===== config.mk =====
export PLATFORM = ihp-sg13g2
export DESIGN_NAME = axi_write_arbiter_flat
export DESIGN_NICKNAME = d
export VERILOG_FILES = /design/src/rtl/axi_arb_pkg.sv /design/src/rtl/axi_write_arbiter_if.sv /design/src/rtl/axi_write_arbiter_rr_pick4.sv /design/src/rtl/axi_write_arbiter.sv /design/src/flat_wrapper.sv
export SDC_FILE = /design/constraint.sdc
export NUM_CORES = 1
export LEC_CHECK = 0
export ABC_AREA = 1
export BUFFER_PORTS_ARGS = -buffer_cell sg13g2_buf_4
export CORE_AREA = 20 20 83 86
export CTS_BUF_LIST = sg13g2_buf_4 sg13g2_buf_8
export DETAILED_ROUTE_END_ITERATION = 6
export DIE_AREA = 0 0 103 106
export GPL_TIMING_DRIVEN = 0
export PLACE_DENSITY = 0.43
export SYNTH_ARGS = -nofsm -noshare
export SYNTH_HDL_FRONTEND = slang
export SYNTH_HIERARCHICAL = 1
export SYNTH_SLANG_ARGS = --single-unit

===== constraint.sdc =====
create_clock -name aclk -period 1.5 [get_ports aclk]
set_clock_uncertainty 0.05 [all_clocks]
set_input_delay 0.3 -clock aclk [delete_from_list [all_inputs] [get_ports aclk]]
set_output_delay 0.3 -clock aclk [all_outputs]
set_load 0.005 [all_outputs]

===== src/rtl/axi_arb_pkg.sv =====
// -----------------------------------------------------------------------------
// axi_arb_pkg
// Shared constants and types for the AXI read/write arbiters.
//   arb_state_e  : arbitration FSM encoding (IDLE/ADDR/DATA/RESP)
//   NUM_MASTERS  : number of masters sharing the slave port
//   done_state() : where the FSM goes once the last W beat is accepted
// -----------------------------------------------------------------------------
package axi_arb_pkg;

  localparam int NUM_MASTERS = 4;
  localparam int IDX_W       = $clog2(NUM_MASTERS);

  typedef enum logic [1:0] {
    IDLE = 2'd0,
    ADDR = 2'd1,
    DATA = 2'd2,
    RESP = 2'd3
  } arb_state_e;

  // With response tracking the owner keeps the port until B completes;
  // otherwise the port frees up as soon as the write data is done.
  function automatic arb_state_e done_state(input logic b_wait);
    return b_wait ? RESP : IDLE;
  endfunction

endpackage


===== src/rtl/axi_write_arbiter_if.sv =====
// -----------------------------------------------------------------------------
// axi_write_arbiter_if
// Request/handshake bundle between the interconnect write path and the arbiter.
//   m_awvalid      : per-master AWVALID requests
//   aw_hs/w_hs     : handshakes observed on the muxed slave AW / W ports
//   w_last         : WLAST on the muxed slave W port
//   b_hs           : handshake on the muxed B port
//   m_write_accept : one-hot grant steering the write-channel muxes
//   grant_idx      : encoded current / most recent grant
//   busy           : a grant is active
// Modports: master drives requests/handshakes, slave is the arbiter side.
// -----------------------------------------------------------------------------
interface axi_write_arbiter_if;
  import axi_arb_pkg::*;

  logic [NUM_MASTERS-1:0] m_awvalid;
  logic                   aw_hs;
  logic                   w_hs;
  logic                   w_last;
  logic                   b_hs;
  logic [NUM_MASTERS-1:0] m_write_accept;
  logic [IDX_W-1:0]       grant_idx;
  logic                   busy;

  modport master (
    output m_awvalid, aw_hs, w_hs, w_last, b_hs,
    input  m_write_accept, grant_idx, busy
  );

  modport slave (
    input  m_awvalid, aw_hs, w_hs, w_last, b_hs,
    output m_write_accept, grant_idx, busy
  );

endinterface


===== src/rtl/axi_write_arbiter_rr_pick4.sv =====
// -----------------------------------------------------------------------------
// rr_pick4
// Combinational round-robin picker for four requesters.
//   i_req [3:0] : request vector, bit i = requester i
//   i_ptr [1:0] : most recently granted index
//   o_idx [1:0] : winner, first set bit searching upward from i_ptr+1 (wrapping)
//   o_vld       : any request present
// -----------------------------------------------------------------------------
module rr_pick4
  import axi_arb_pkg::*;
(
  input  logic [NUM_MASTERS-1:0] i_req,
  input  logic [IDX_W-1:0]       i_ptr,
  output logic [IDX_W-1:0]       o_idx,
  output logic                   o_vld
);

  // Walk the search order backwards so the nearest requester after the
  // pointer is the last (and therefore winning) assignment.
  always_comb begin
    logic [IDX_W-1:0] cand;
    cand  = '0;
    o_idx = '0;
    o_vld = |i_req;
    for (int k = NUM_MASTERS; k >= 1; k--) begin
      cand = i_ptr + IDX_W'(k);
      if (i_req[cand]) o_idx = cand;
    end
  end

endmodule


===== src/rtl/axi_write_arbiter.sv =====
// -----------------------------------------------------------------------------
// axi_write_arbiter
// Round-robin owner arbitration for the shared AXI slave write port. One
// master holds AW, W and (optionally) B from address issue to completion.
//   B_WAIT  : 1 holds the grant until b_hs, 0 releases after the last W beat
//   aclk    : clock
//   aresetn : asynchronous active-low reset
//   bus     : request/handshake inputs and grant outputs (slave modport)
// All outputs decode registered state only.
// -----------------------------------------------------------------------------
module axi_write_arbiter
  import axi_arb_pkg::*;
#(
  parameter bit B_WAIT = 1'b1
) (
  input  logic                 aclk,
  input  logic                 aresetn,
  axi_write_arbiter_if.slave   bus
);

  arb_state_e             r_state, w_state_nxt;
  logic [IDX_W-1:0]       r_grant_idx, w_grant_idx_nxt;
  logic [IDX_W-1:0]       r_last_grant, w_last_grant_nxt;
  logic                   r_wdone, w_wdone_nxt;

  logic [IDX_W-1:0]       w_pick_idx;
  logic                   w_pick_vld;
  logic                   w_wlast_hs;
  logic [NUM_MASTERS-1:0] w_accept;

  assign w_wlast_hs = bus.w_hs & bus.w_last;

  rr_pick4 u_pick (
    .i_req (bus.m_awvalid),
    .i_ptr (r_last_grant),
    .o_idx (w_pick_idx),
    .o_vld (w_pick_vld)
  );

  always_ff @(posedge aclk or negedge aresetn) begin
    if (!aresetn) begin
      r_state      <= IDLE;
      r_grant_idx  <= '0;
      r_last_grant <= IDX_W'(NUM_MASTERS - 1);
      r_wdone      <= 1'b0;
    end else begin
      r_state      <= w_state_nxt;
      r_grant_idx  <= w_grant_idx_nxt;
      r_last_grant <= w_last_grant_nxt;
      r_wdone      <= w_wdone_nxt;
    end
  end

  always_comb begin
    w_state_nxt      = r_state;
    w_grant_idx_nxt  = r_grant_idx;
    w_last_grant_nxt = r_last_grant;
    w_wdone_nxt      = r_wdone;

    case (r_state)
      IDLE: begin
        if (w_pick_vld) begin
          w_grant_idx_nxt  = w_pick_idx;
          w_last_grant_nxt = w_pick_idx;
          w_state_nxt      = ADDR;
        end
      end
      ADDR: begin
        // Write data may complete before the address; remember it so the
        // address handshake can skip DATA. A same-cycle W-last counts too.
        if (w_wlast_hs) w_wdone_nxt = 1'b1;
        if (bus.aw_hs) begin
          if (r_wdone || w_wlast_hs) w_state_nxt = done_state(B_WAIT);
          else                       w_state_nxt = DATA;
        end
      end
      DATA: begin
        if (w_wlast_hs) w_state_nxt = done_state(B_WAIT);
      end
      RESP: begin
        if (bus.b_hs) w_state_nxt = IDLE;
      end
      default: begin
        w_state_nxt = IDLE;
      end
    endcase

    if (w_state_nxt == IDLE) w_wdone_nxt = 1'b0;
  end

  always_comb begin
    w_accept = '0;
    if (r_state != IDLE) w_accept[r_grant_idx] = 1'b1;
  end

  assign bus.m_write_accept = w_accept;
  assign bus.grant_idx      = r_grant_idx;
  assign bus.busy           = (r_state != IDLE);

endmodule


===== src/flat_wrapper.sv =====
// flat-port wrapper written by rule: the top's interface ports become plain ports
module axi_write_arbiter_flat import axi_arb_pkg::*;
#(
  parameter bit B_WAIT = 1'b1
)
  (aclk, aresetn, bus_m_awvalid, bus_aw_hs, bus_w_hs, bus_w_last, bus_b_hs, bus_m_write_accept, bus_grant_idx, bus_busy);
  axi_write_arbiter_if bus_i ();
  input  logic aclk;
  input  logic aresetn;
  input wire logic [$bits(bus_i.m_awvalid)-1:0] bus_m_awvalid;
  input wire logic [$bits(bus_i.aw_hs)-1:0] bus_aw_hs;
  input wire logic [$bits(bus_i.w_hs)-1:0] bus_w_hs;
  input wire logic [$bits(bus_i.w_last)-1:0] bus_w_last;
  input wire logic [$bits(bus_i.b_hs)-1:0] bus_b_hs;
  output wire logic [$bits(bus_i.m_write_accept)-1:0] bus_m_write_accept;
  output wire logic [$bits(bus_i.grant_idx)-1:0] bus_grant_idx;
  output wire logic [$bits(bus_i.busy)-1:0] bus_busy;
  assign bus_i.m_awvalid = bus_m_awvalid;
  assign bus_i.aw_hs = bus_aw_hs;
  assign bus_i.w_hs = bus_w_hs;
  assign bus_i.w_last = bus_w_last;
  assign bus_i.b_hs = bus_b_hs;
  assign bus_m_write_accept = bus_i.m_write_accept;
  assign bus_grant_idx = bus_i.grant_idx;
  assign bus_busy = bus_i.busy;
  axi_write_arbiter #(.B_WAIT(B_WAIT)) u_core (.aclk(aclk), .aresetn(aresetn), .bus(bus_i));
endmodule

==> flow_summary.yaml, run 1 <==
outcome:
  outcome: "finished, final reports clean"
cts:
  post_cts_resized: 0
  cts_setup_buffers: 0
  clk_path_buf_depth: 2
  clk_pin_slew_ns: 0.04
  cts_tree: "done"
  htree_levels: 1
  clock-sinks: 7
  hold_buffers: 0
  numCtsBuffers: 3
  clk_latency_ns: 0.16
  cts-root-buf: "buf_4"
worst_setup_path:
  cp-endpoint: "u_core/r_last_grant[0]$_DFFE_PN1P_"
  worstPathArrival_ns: 1.16
  worst_setup_path_start_kind: "flop"
  r2r_start: "u_core/r_last_grant[0]$_DFFE_PN1P_"
  cp_cell_sequence: "inv_1, xnor2_1, nand2_1, nand2_1, nand2_2, nand2_1, nand2_1, nand2_1, nor2_2, a21o_1"
  required_ns: 1.50
  critPathCaptureType: "flop"
  cp_max_fo: 7
  max_stage_delay_ns: 0.18
  r2r_cells: 10
  rr_endpoint: "u_core/r_last_grant[0]$_DFFE_PN1P_"
  r2r_slack_ns: 0.34
  critPathKind: "flop to flop"
  startpoint: "u_core/r_last_grant[0]$_DFFE_PN1P_"
  cpMostUsedCell: "nand2_1"
  cp_slowest_cell: "dfrbpq_1"
logic_synthesis:
  yosys_warnings: 5
  synth_cells: 83
  synth_cell_types: 20
  synthesis.area_um2: 982
  avgSynthCellArea_um2: 11.8
  synth_seq_cells: 7
  yosysSeqAreaShare_pct: 34.9
  synth_nets: 93
floorplanning:
  dieArea_mm2: 0.0109
  start_util_pct: 26.0
  die_h_um: 106
  taps: 0
  row_count: 16
  pin_count: 17
  core_mm2: 0.00377
  die_w_um: 103
power_and_ir_drop:
  cellLeakagePower_nw: 161
  finalPower_mw: 1.17
  ir_drop_v: 0.0109
  power.density_mw_per_mm2: 923
final_layout:
  final_cell_mix: "19 x buf_4, 18 x nand2_1, 14 x inv_1"
  post-route-util_pct: 33.5
  multi_input_area_um2: 550
  layout.cells.non_filler: 103
  nets: 114
  drive_gt1_share_pct: 29.1
  syn_to_final_growth_pct: 28.7
  nFillCells: 270
  insertedDiodeCount: 0
  final_area_mm2: 0.00126
  final_common_cell: "buf_4"
  regArea_um2: 343
sta:
  setup_tns_ns: 0
  rsz0062_at_grt: "false"
  setup_viol: 0
  period_share_pct: 77.4
  clock.fmax_ghz: 0.861
  slew_headroom_pct: 92.4
  tightest_slew_ns: 0.189
  hold_viol: 0
  final.min_clock_period_ns: 1.16
  setup_slack_ns: 0.338
  holdWs_ns: 0.259
  drv_fanout: 0
  maxSlewViolCount: 0
route:
  drc: 0
  routedWlPerCell_um: 20.3
  firstDrtPassIters: 4
  drt_iter0_drc: 11
  vias: 553
  ant_nets: 0
  drt-vias-per-instance: 5.37
  finalWirelength_um: 2090
placement:
  place.gp.congestion: 0.488
  placed_area_mm2: 0.00121
  port_buffers: 16
  dp_hpwl_um: 1780
  place_ws_ns: 0.334
  dp_cells: 99
job:
  drv_cap: 0
global_route:
  grt_use_total_pct: 2.98
  overflow: 0
  grt_pass1_wl_um: 3550
  antenna_found_initial: 0
  first_global_vias: 610
  grt_max_degree: 8
hold_path:
  min-delay-path-class: "flop to flop"
-- cell type report --
cell class                      instances  share of cell area [%]
Sequential cell                         7                    27.2
Multi-Input combinational cell         61                    43.5
Timing Repair Buffer                   16                    18.4
Clock inverter                          1                   0.431
Inverter                               15                    7.04
Clock buffer                            3                    3.45
-- where the power goes --
| group | internal (mW) | total [mW] | switching, mW |
|---|---|---|---|
| registers | 0.385 | 0.427 | 0.0418 |
| clock network | 0.0751 | 0.123 | 0.0477 |
| logic | 0.283 | 0.616 | 0.333 |
-- critical path: cells and delay by family, from the launching register on --
| kind | cells | cell delay [ns] |
|---|---|---|
| AOI/OAI and AO/OA | 1 | 0.10 |
| and+or+nand+nor | 7 | 0.39 |
| DFF | 1 | 0.18 |
| buffers and inverters | 1 | 0.15 |
| xor gates and xnor gates | 1 | 0.17 |
-- how the worst min path moves through the flow --
stage,start,cells after the start,endpoint
3_3_place_gp,u_core/r_last_grant[0]$_DFFE_PN1P_,1,u_core/r_last_grant[0]$_DFFE_PN1P_
2_1_floorplan,u_core/r_last_grant[0]$_DFFE_PN1P_,1,u_core/r_last_grant[0]$_DFFE_PN1P_
6_report,u_core/r_last_grant[0]$_DFFE_PN1P_,1,u_core/r_last_grant[0]$_DFFE_PN1P_
4_1_cts,u_core/r_last_grant[0]$_DFFE_PN1P_,1,u_core/r_last_grant[0]$_DFFE_PN1P_
3_5_place_dp,u_core/r_last_grant[0]$_DFFE_PN1P_,1,u_core/r_last_grant[0]$_DFFE_PN1P_
5_1_grt,u_core/r_last_grant[0]$_DFFE_PN1P_,1,u_core/r_last_grant[0]$_DFFE_PN1P_
-- logic make-up after synthesis --
logic type	Yosys count	share of synthesized area (%)
simple gates	48	42.1
buf+inv	15	9.06
compound gates	11	10.9
flops	7	34.9
xor+xnor	2	2.96
-- sequential cells by signal, summed over array words and instances, names as in the netlist --
signal                cells
u_core/r_state            2
u_core/bus.grant_idx      2
u_core/r_last_grant       2
u_core/r_wdone            1
-- per-layer routing --
layer / part of all wire (%) / wire, µm / track usage, %
Metal2: 60 / 1260 / 8.28
Metal3: 40 / 828 / 4.25
Metal4: 0.24 / 5 / 0
Metal5: 0 / 0 / 0
-- synth_stat cells, drive strengths merged --
master / count / area [µm²]
a21oi: 6 / 54.4
o21ai: 3 / 27.2
a21o: 2 / 25.4
nor2: 7 / 61.7
nor3: 5 / 45.4
nor2b: 2 / 21.8
xor2: 1 / 14.5
dfrbpq: 7 / 343
xnor2: 1 / 14.5
or2: 1 / 9.07
nand2: 23 / 185
inv: 15 / 88.9
nand2b: 2 / 18.1
nand3: 7 / 63.5
and2: 1 / 9.07
No activity file was read; power rests on OpenSTA's default activity.
==> run 2, diff against run 1 <==
ABC_AREA = 0   (was 1)
PLACE_DENSITY = 0.38   (was 0.43)
clock period = 1.1 ns   (was 1.5 ns; I/O delays follow)
==> flow_summary.yaml, run 2 <==
worst_setup_path:
  critPathCaptureType: "output pin"
  critPathKind: "flop to output pin"
  worst_setup_path_start_kind: "flop"
  required_ns: 0.83
  worstPathArrival_ns: 0.79
  cp_max_fo: 8
global_route:
  grt_use_total_pct: 2.34
  antenna_found_initial: 0
  first_global_vias: 443
  grt_pass1_wl_um: 2670
  grt_max_degree: 9
  overflow: 0
cts:
  cts_setup_buffers: 0
  htree_levels: 1
  clk_path_buf_depth: 2
  clk_pin_slew_ns: 0.03
  numCtsBuffers: 3
  clock-sinks: 7
  cts_tree: "done"
  clk_latency_ns: 0.16
  cts-root-buf: "buf_4"
logic_synthesis:
  yosys_warnings: 5
  synth_top_cell_area_share_pct: 43.6
  synth_largest_area_cell: "dfrbpq_1"
  synth_seq_cells: 7
  synth_nets: 64
  synth_most_common_cell: "a21oi_1"
  synth_common_cells: "12 x a21oi_1, 7 x dfrbpq_1, 7 x inv_1"
  synth_ff_type: "dfrbpq_1"
  synthesis.area_um2: 787
  yosysSeqAreaShare_pct: 43.6
  synth_cells: 54
  synth_cell_types: 17
  avgSynthCellArea_um2: 14.6
  ys_top_cells_by_area: "dfrbpq_1 44%, a21oi_1 14%, mux2_1 6.9%, inv_1 4.8%, nor2b_1 4.6%"
power_and_ir_drop:
  power.density_mw_per_mm2: 1180
  cellLeakagePower_nw: 170
  ir_drop_v: 0.00293
outcome:
  outcome: "finished, final reports clean"
sta:
  clock.fmax_ghz: 0.941
  setup_slack_ns: 0.0369
  tightest_slew_ns: 0.129
  period_share_pct: 96.6
  hold_viol: 0
  final.min_clock_period_ns: 1.06
  setup_viol: 0
  maxSlewViolCount: 0
  rsz0062_at_grt: "true"
  slew_headroom_pct: 94.9
  setup_tns_ns: 0
  drv_fanout: 0
floorplanning:
  pin_count: 17
  dieArea_mm2: 0.0109
  die_h_um: 106
  taps: 0
  row_count: 16
  start_util_pct: 20.9
  die_w_um: 103
  core_mm2: 0.00377
final_layout:
  syn_to_final_growth_pct: 38.2
  nets: 86
  drive_gt1_share_pct: 33.3
  insertedDiodeCount: 0
  final_cell_mix: "19 x buf_4, 12 x a21oi_1, 8 x inv_1"
  post-route-util_pct: 28.8
  layout.cells.non_filler: 75
  final_common_cell: "buf_4"
route:
  drt-vias-per-instance: 5.39
  vias: 404
  routedWlPerCell_um: 22.7
  firstDrtPassIters: 3
  drt_iter0_drc: 9
  finalWirelength_um: 1700
  drc: 0
  ant_nets: 0
placement:
  dp_cells: 71
  port_buffers: 16
  place.gp.congestion: 0.491
  place_ws_ns: 0.0529
  dp_hpwl_um: 1420
hold_path:
  min-delay-path-class: "input port to flop"
job:
  drv_cap: 0
[run 2: cell count changes in the layout (fill, tap and decap cells not counted), moves of 3 or more]
cell     change
mux2_1       +3
nor2_1       -3
a21oi_1      +6
nand3_1      -4
nand2_1     -17
nand2_2      -4
nor2b_1      +3
inv_1        -6
[run 2: final cells by class]
| cell class | instances | area (µm²) |
|---|---|---|
| fillers | 274 | 2690 |
| multi-input cells | 40 | 414 |
| flip-flops and latches | 7 | 347 |
| repair buffers | 17 | 241 |
| clock buffers | 3 | 43.5 |
| inverters | 7 | 38.1 |
| clock inverters | 1 | 5.44 |
[run 2: cell families after synthesis]
group | count (synthesis) | share of synthesized area [%]
AOI/OAI and AO/OA | 18 | 22.1
buffers and inverters | 7 | 4.84
DFF | 7 | 43.6
muxes | 3 | 6.91
and+or+nand+nor | 19 | 22.6
[run 2: layer usage]
layer / GRT usage, % / wire length [µm] / up-vias
Metal3: 3.82 / 711 / 0
Metal2: 5.84 / 988 / 166
Metal5: 0 / 0 / -
Metal1: - / - / 238
Metal4: 0 / 0 / 0
[run 2: what timing repair did]
action,CTS,global route
gates resized for setup,3,1
setup endpoints to repair,3,3
hold buffers,0,0
[run 2: power by group]
group / total [mW] / internal (mW) / switching, mW
Combinational: 0.504 / 0.295 / 0.209
Sequential: 0.618 / 0.527 / 0.0910
Clock: 0.163 / 0.102 / 0.0611
[run 2: final timing paths]
path                                                     from  cells after the start                             endpoint  slack, ns
max                               u_core/r_state[0]$_DFF_PN0_                      4                bus_m_write_accept[2]       0.04
min                                                 bus_aw_hs                      3          u_core/r_state[1]$_DFF_PN0_       0.21
max reg2reg                u_core/r_last_grant[1]$_DFFE_PN1P_                      5  u_core/bus.grant_idx[0]$_DFFE_PN0P_       0.19
min reg2reg                u_core/r_last_grant[0]$_DFFE_PN1P_                      2   u_core/r_last_grant[0]$_DFFE_PN1P_       0.23
max in group asynchronous                             aresetn                      1           u_core/r_wdone$_DFFE_PN0P_       0.76
min in group asynchronous                             aresetn                      1  u_core/bus.grant_idx[0]$_DFFE_PN0P_       0.22
[run 2: critical path, stage by stage, from the launching register on]
cell and delay (ns):
dfrbpq_2 0.22, nor2_2 0.06, buf_2 0.12, nor3_1 0.11, buf_4 0.12
[run 2: stage by stage]
| step | instance area (µm²) | hold slack, ns | total power, mW |
|---|---|---|---|
| floorplan | 787 | 0.211 | 0.864 |
| global placement | 1020 | 0.226 | 1.12 |
| detailed placement | 1030 | 0.229 | 1.12 |
| CTS | 1080 | 0.215 | 1.30 |
| global route | 1090 | 0.215 | 1.39 |
| finish | 1090 | 0.214 | 1.29 |
==> run 3, diff against run 2 <==
==> constraint.sdc (replaced) <==
create_clock -name aclk -period 1.1 [get_ports aclk]
set_clock_uncertainty 0.05 [all_clocks]
set_input_delay 0.11 -clock aclk [delete_from_list [all_inputs] [get_ports aclk]]
set_output_delay 0.11 -clock aclk [all_outputs]
set_load 0.005 [all_outputs]
==> flow_summary.yaml, run 3 (synthesis gave the netlist of run 2 again) <==
sta:
  hold_viol: 0
  clock.fmax_ghz: 0.999
  tightest_slew_ns: 0.173
  period_share_pct: 91.0
  drv_fanout: 0
  rsz0062_at_grt: "false"
  slew_headroom_pct: 93.1
  final.min_clock_period_ns: 1.00
  setup_tns_ns: 0
  setup_viol: 0
  holdWs_ns: 0.104
  setup_slack_ns: 0.0994
  maxSlewViolCount: 0
placement:
  placed_area_mm2: 0.00103
  place_ws_ns: 0.163
  place.gp.congestion: 0.491
  dp_cells: 71
  dp_hpwl_um: 1420
  port_buffers: 16
cts:
  clk_pin_slew_ns: 0.03
  numCtsBuffers: 3
  clk_latency_ns: 0.16
  hold_buffers: 0
  clk_path_buf_depth: 2
  htree_levels: 1
  clock-sinks: 7
  cts_tree: "done"
  cts-root-buf: "buf_4"
global_route:
  use_metal3_pct: 3.82
  overflow: 0
  metal2_usage_pct: 5.79
  grt_pass1_wl_um: 2660
  top_usage_layer: "Metal2"
  grt_use_total_pct: 2.33
  antenna_found_initial: 0
  grt_max_degree: 9
  first_global_vias: 446
  use_metal4_pct: 0
power_and_ir_drop:
  p_int_mw: 0.921
  power.density_mw_per_mm2: 1180
  cellLeakagePower_nw: 170
  ir_drop_v: 0.00284
  switching_share_pct: 28.1
  power_switching_mw: 0.360
  pwr-share-clk_pct: 12.7
  comb_power_share_pct: 39.0
  finalPower_mw: 1.28
  power.share.sequential_pct: 48.2
worst_setup_path:
  worstPathArrival_ns: 0.84
  critPathKind: "flop to output pin"
  worst_setup_path_start_kind: "flop"
  crit_family: "buffers and inverters"
  cp_max_fo: 8
  worst-path-stages: 4
  cp_slowest_cell: "dfrbpq_2"
  max_stage_delay_ns: 0.22
  cp_cell_sequence: "nor2_2, buf_1, nor3_1, buf_4"
  critPathCaptureType: "output pin"
  path_buf_inv: 2
  r2r_cells: 5
  required_ns: 0.94
route:
  routedWlPerCell_um: 22.6
  firstDrtPassIters: 3
  drt-vias-per-instance: 5.39
  ant_nets: 0
  drt_iter0_drc: 10
  vias: 404
  finalWirelength_um: 1700
  drc: 0
hold_path:
  min-delay-path-class: "input port to flop"
  holdPathStages: 3
floorplanning:
  taps: 0
  dieArea_mm2: 0.0109
  die_w_um: 103
  start_util_pct: 20.9
  pin_count: 17
  row_count: 16
  core_mm2: 0.00377
  die_h_um: 106
final_layout:
  post-route-util_pct: 28.8
  insertedDiodeCount: 0
  regArea_um2: 347
  layout.cells.non_filler: 75
  final_cell_mix: "19 x buf_4, 12 x a21oi_1, 8 x inv_1"
  drive_gt1_share_pct: 32.0
  multi_input_area_um2: 414
  nets: 86
  syn_to_final_growth_pct: 38.0
  final_area_mm2: 0.00109
  nFillCells: 275
  final_common_cell: "buf_4"
outcome:
  outcome: "finished, final reports clean"
job:
  drv_cap: 0
## run 3: cell count changes in the layout (fill, tap and decap cells not counted)
cell   delta
buf_2     -1
buf_1     +1
## run 3: power groups by stage
stage	registers, mW	clock network, mW	logic [mW]
after global placement	0.617	0	0.501
after CTS	0.613	0.170	0.509
final	0.618	0.163	0.500
after floorplan	0.589	0	0.275
after detailed placement	0.615	0	0.510
after global routing	0.637	0.187	0.560
## run 3: layer usage
metal	vias to the layer above	wire length, µm
Metal1	238	-
Metal2	166	986
Metal3	0	712
Metal4	0	0
Metal5	-	0
## run 3: what timing repair did
action | in CTS | in global routing
setup buffers | 0 | 0
resized for setup | 0 | 3
endpoints found under the setup margin | 0 | 3
## run 3: path summary, 6_finish.rpt
path,start,end,slack [ns]
max,u_core/r_state[0]$_DFF_PN0_,bus_m_write_accept[2],0.1
min,bus_aw_hs,u_core/r_state[1]$_DFF_PN0_,0.10
max reg2reg,u_core/r_last_grant[1]$_DFFE_PN1P_,u_core/bus.grant_idx[0]$_DFFE_PN0P_,0.19
min reg2reg,u_core/r_last_grant[0]$_DFFE_PN1P_,u_core/r_last_grant[0]$_DFFE_PN1P_,0.23
max in group asynchronous,aresetn,u_core/r_state[1]$_DFF_PN0_,0.87
min in group asynchronous,aresetn,u_core/r_last_grant[0]$_DFFE_PN1P_,0.11
## run 3: layout make-up
cell class              instances  share of cell area, %
inverters                       7                   3.51
flip-flops and latches          7                   31.9
multi-input cells              40                   38.1
repair buffers                 17                   22.0
clock buffers                   3                   4.01
clock inverters                 1                  0.501
## run 3: worst min-delay path: stages
cell and delay [ns]:
buf_4 0.06, a21oi_1 0.07, nor2b_1 0.04
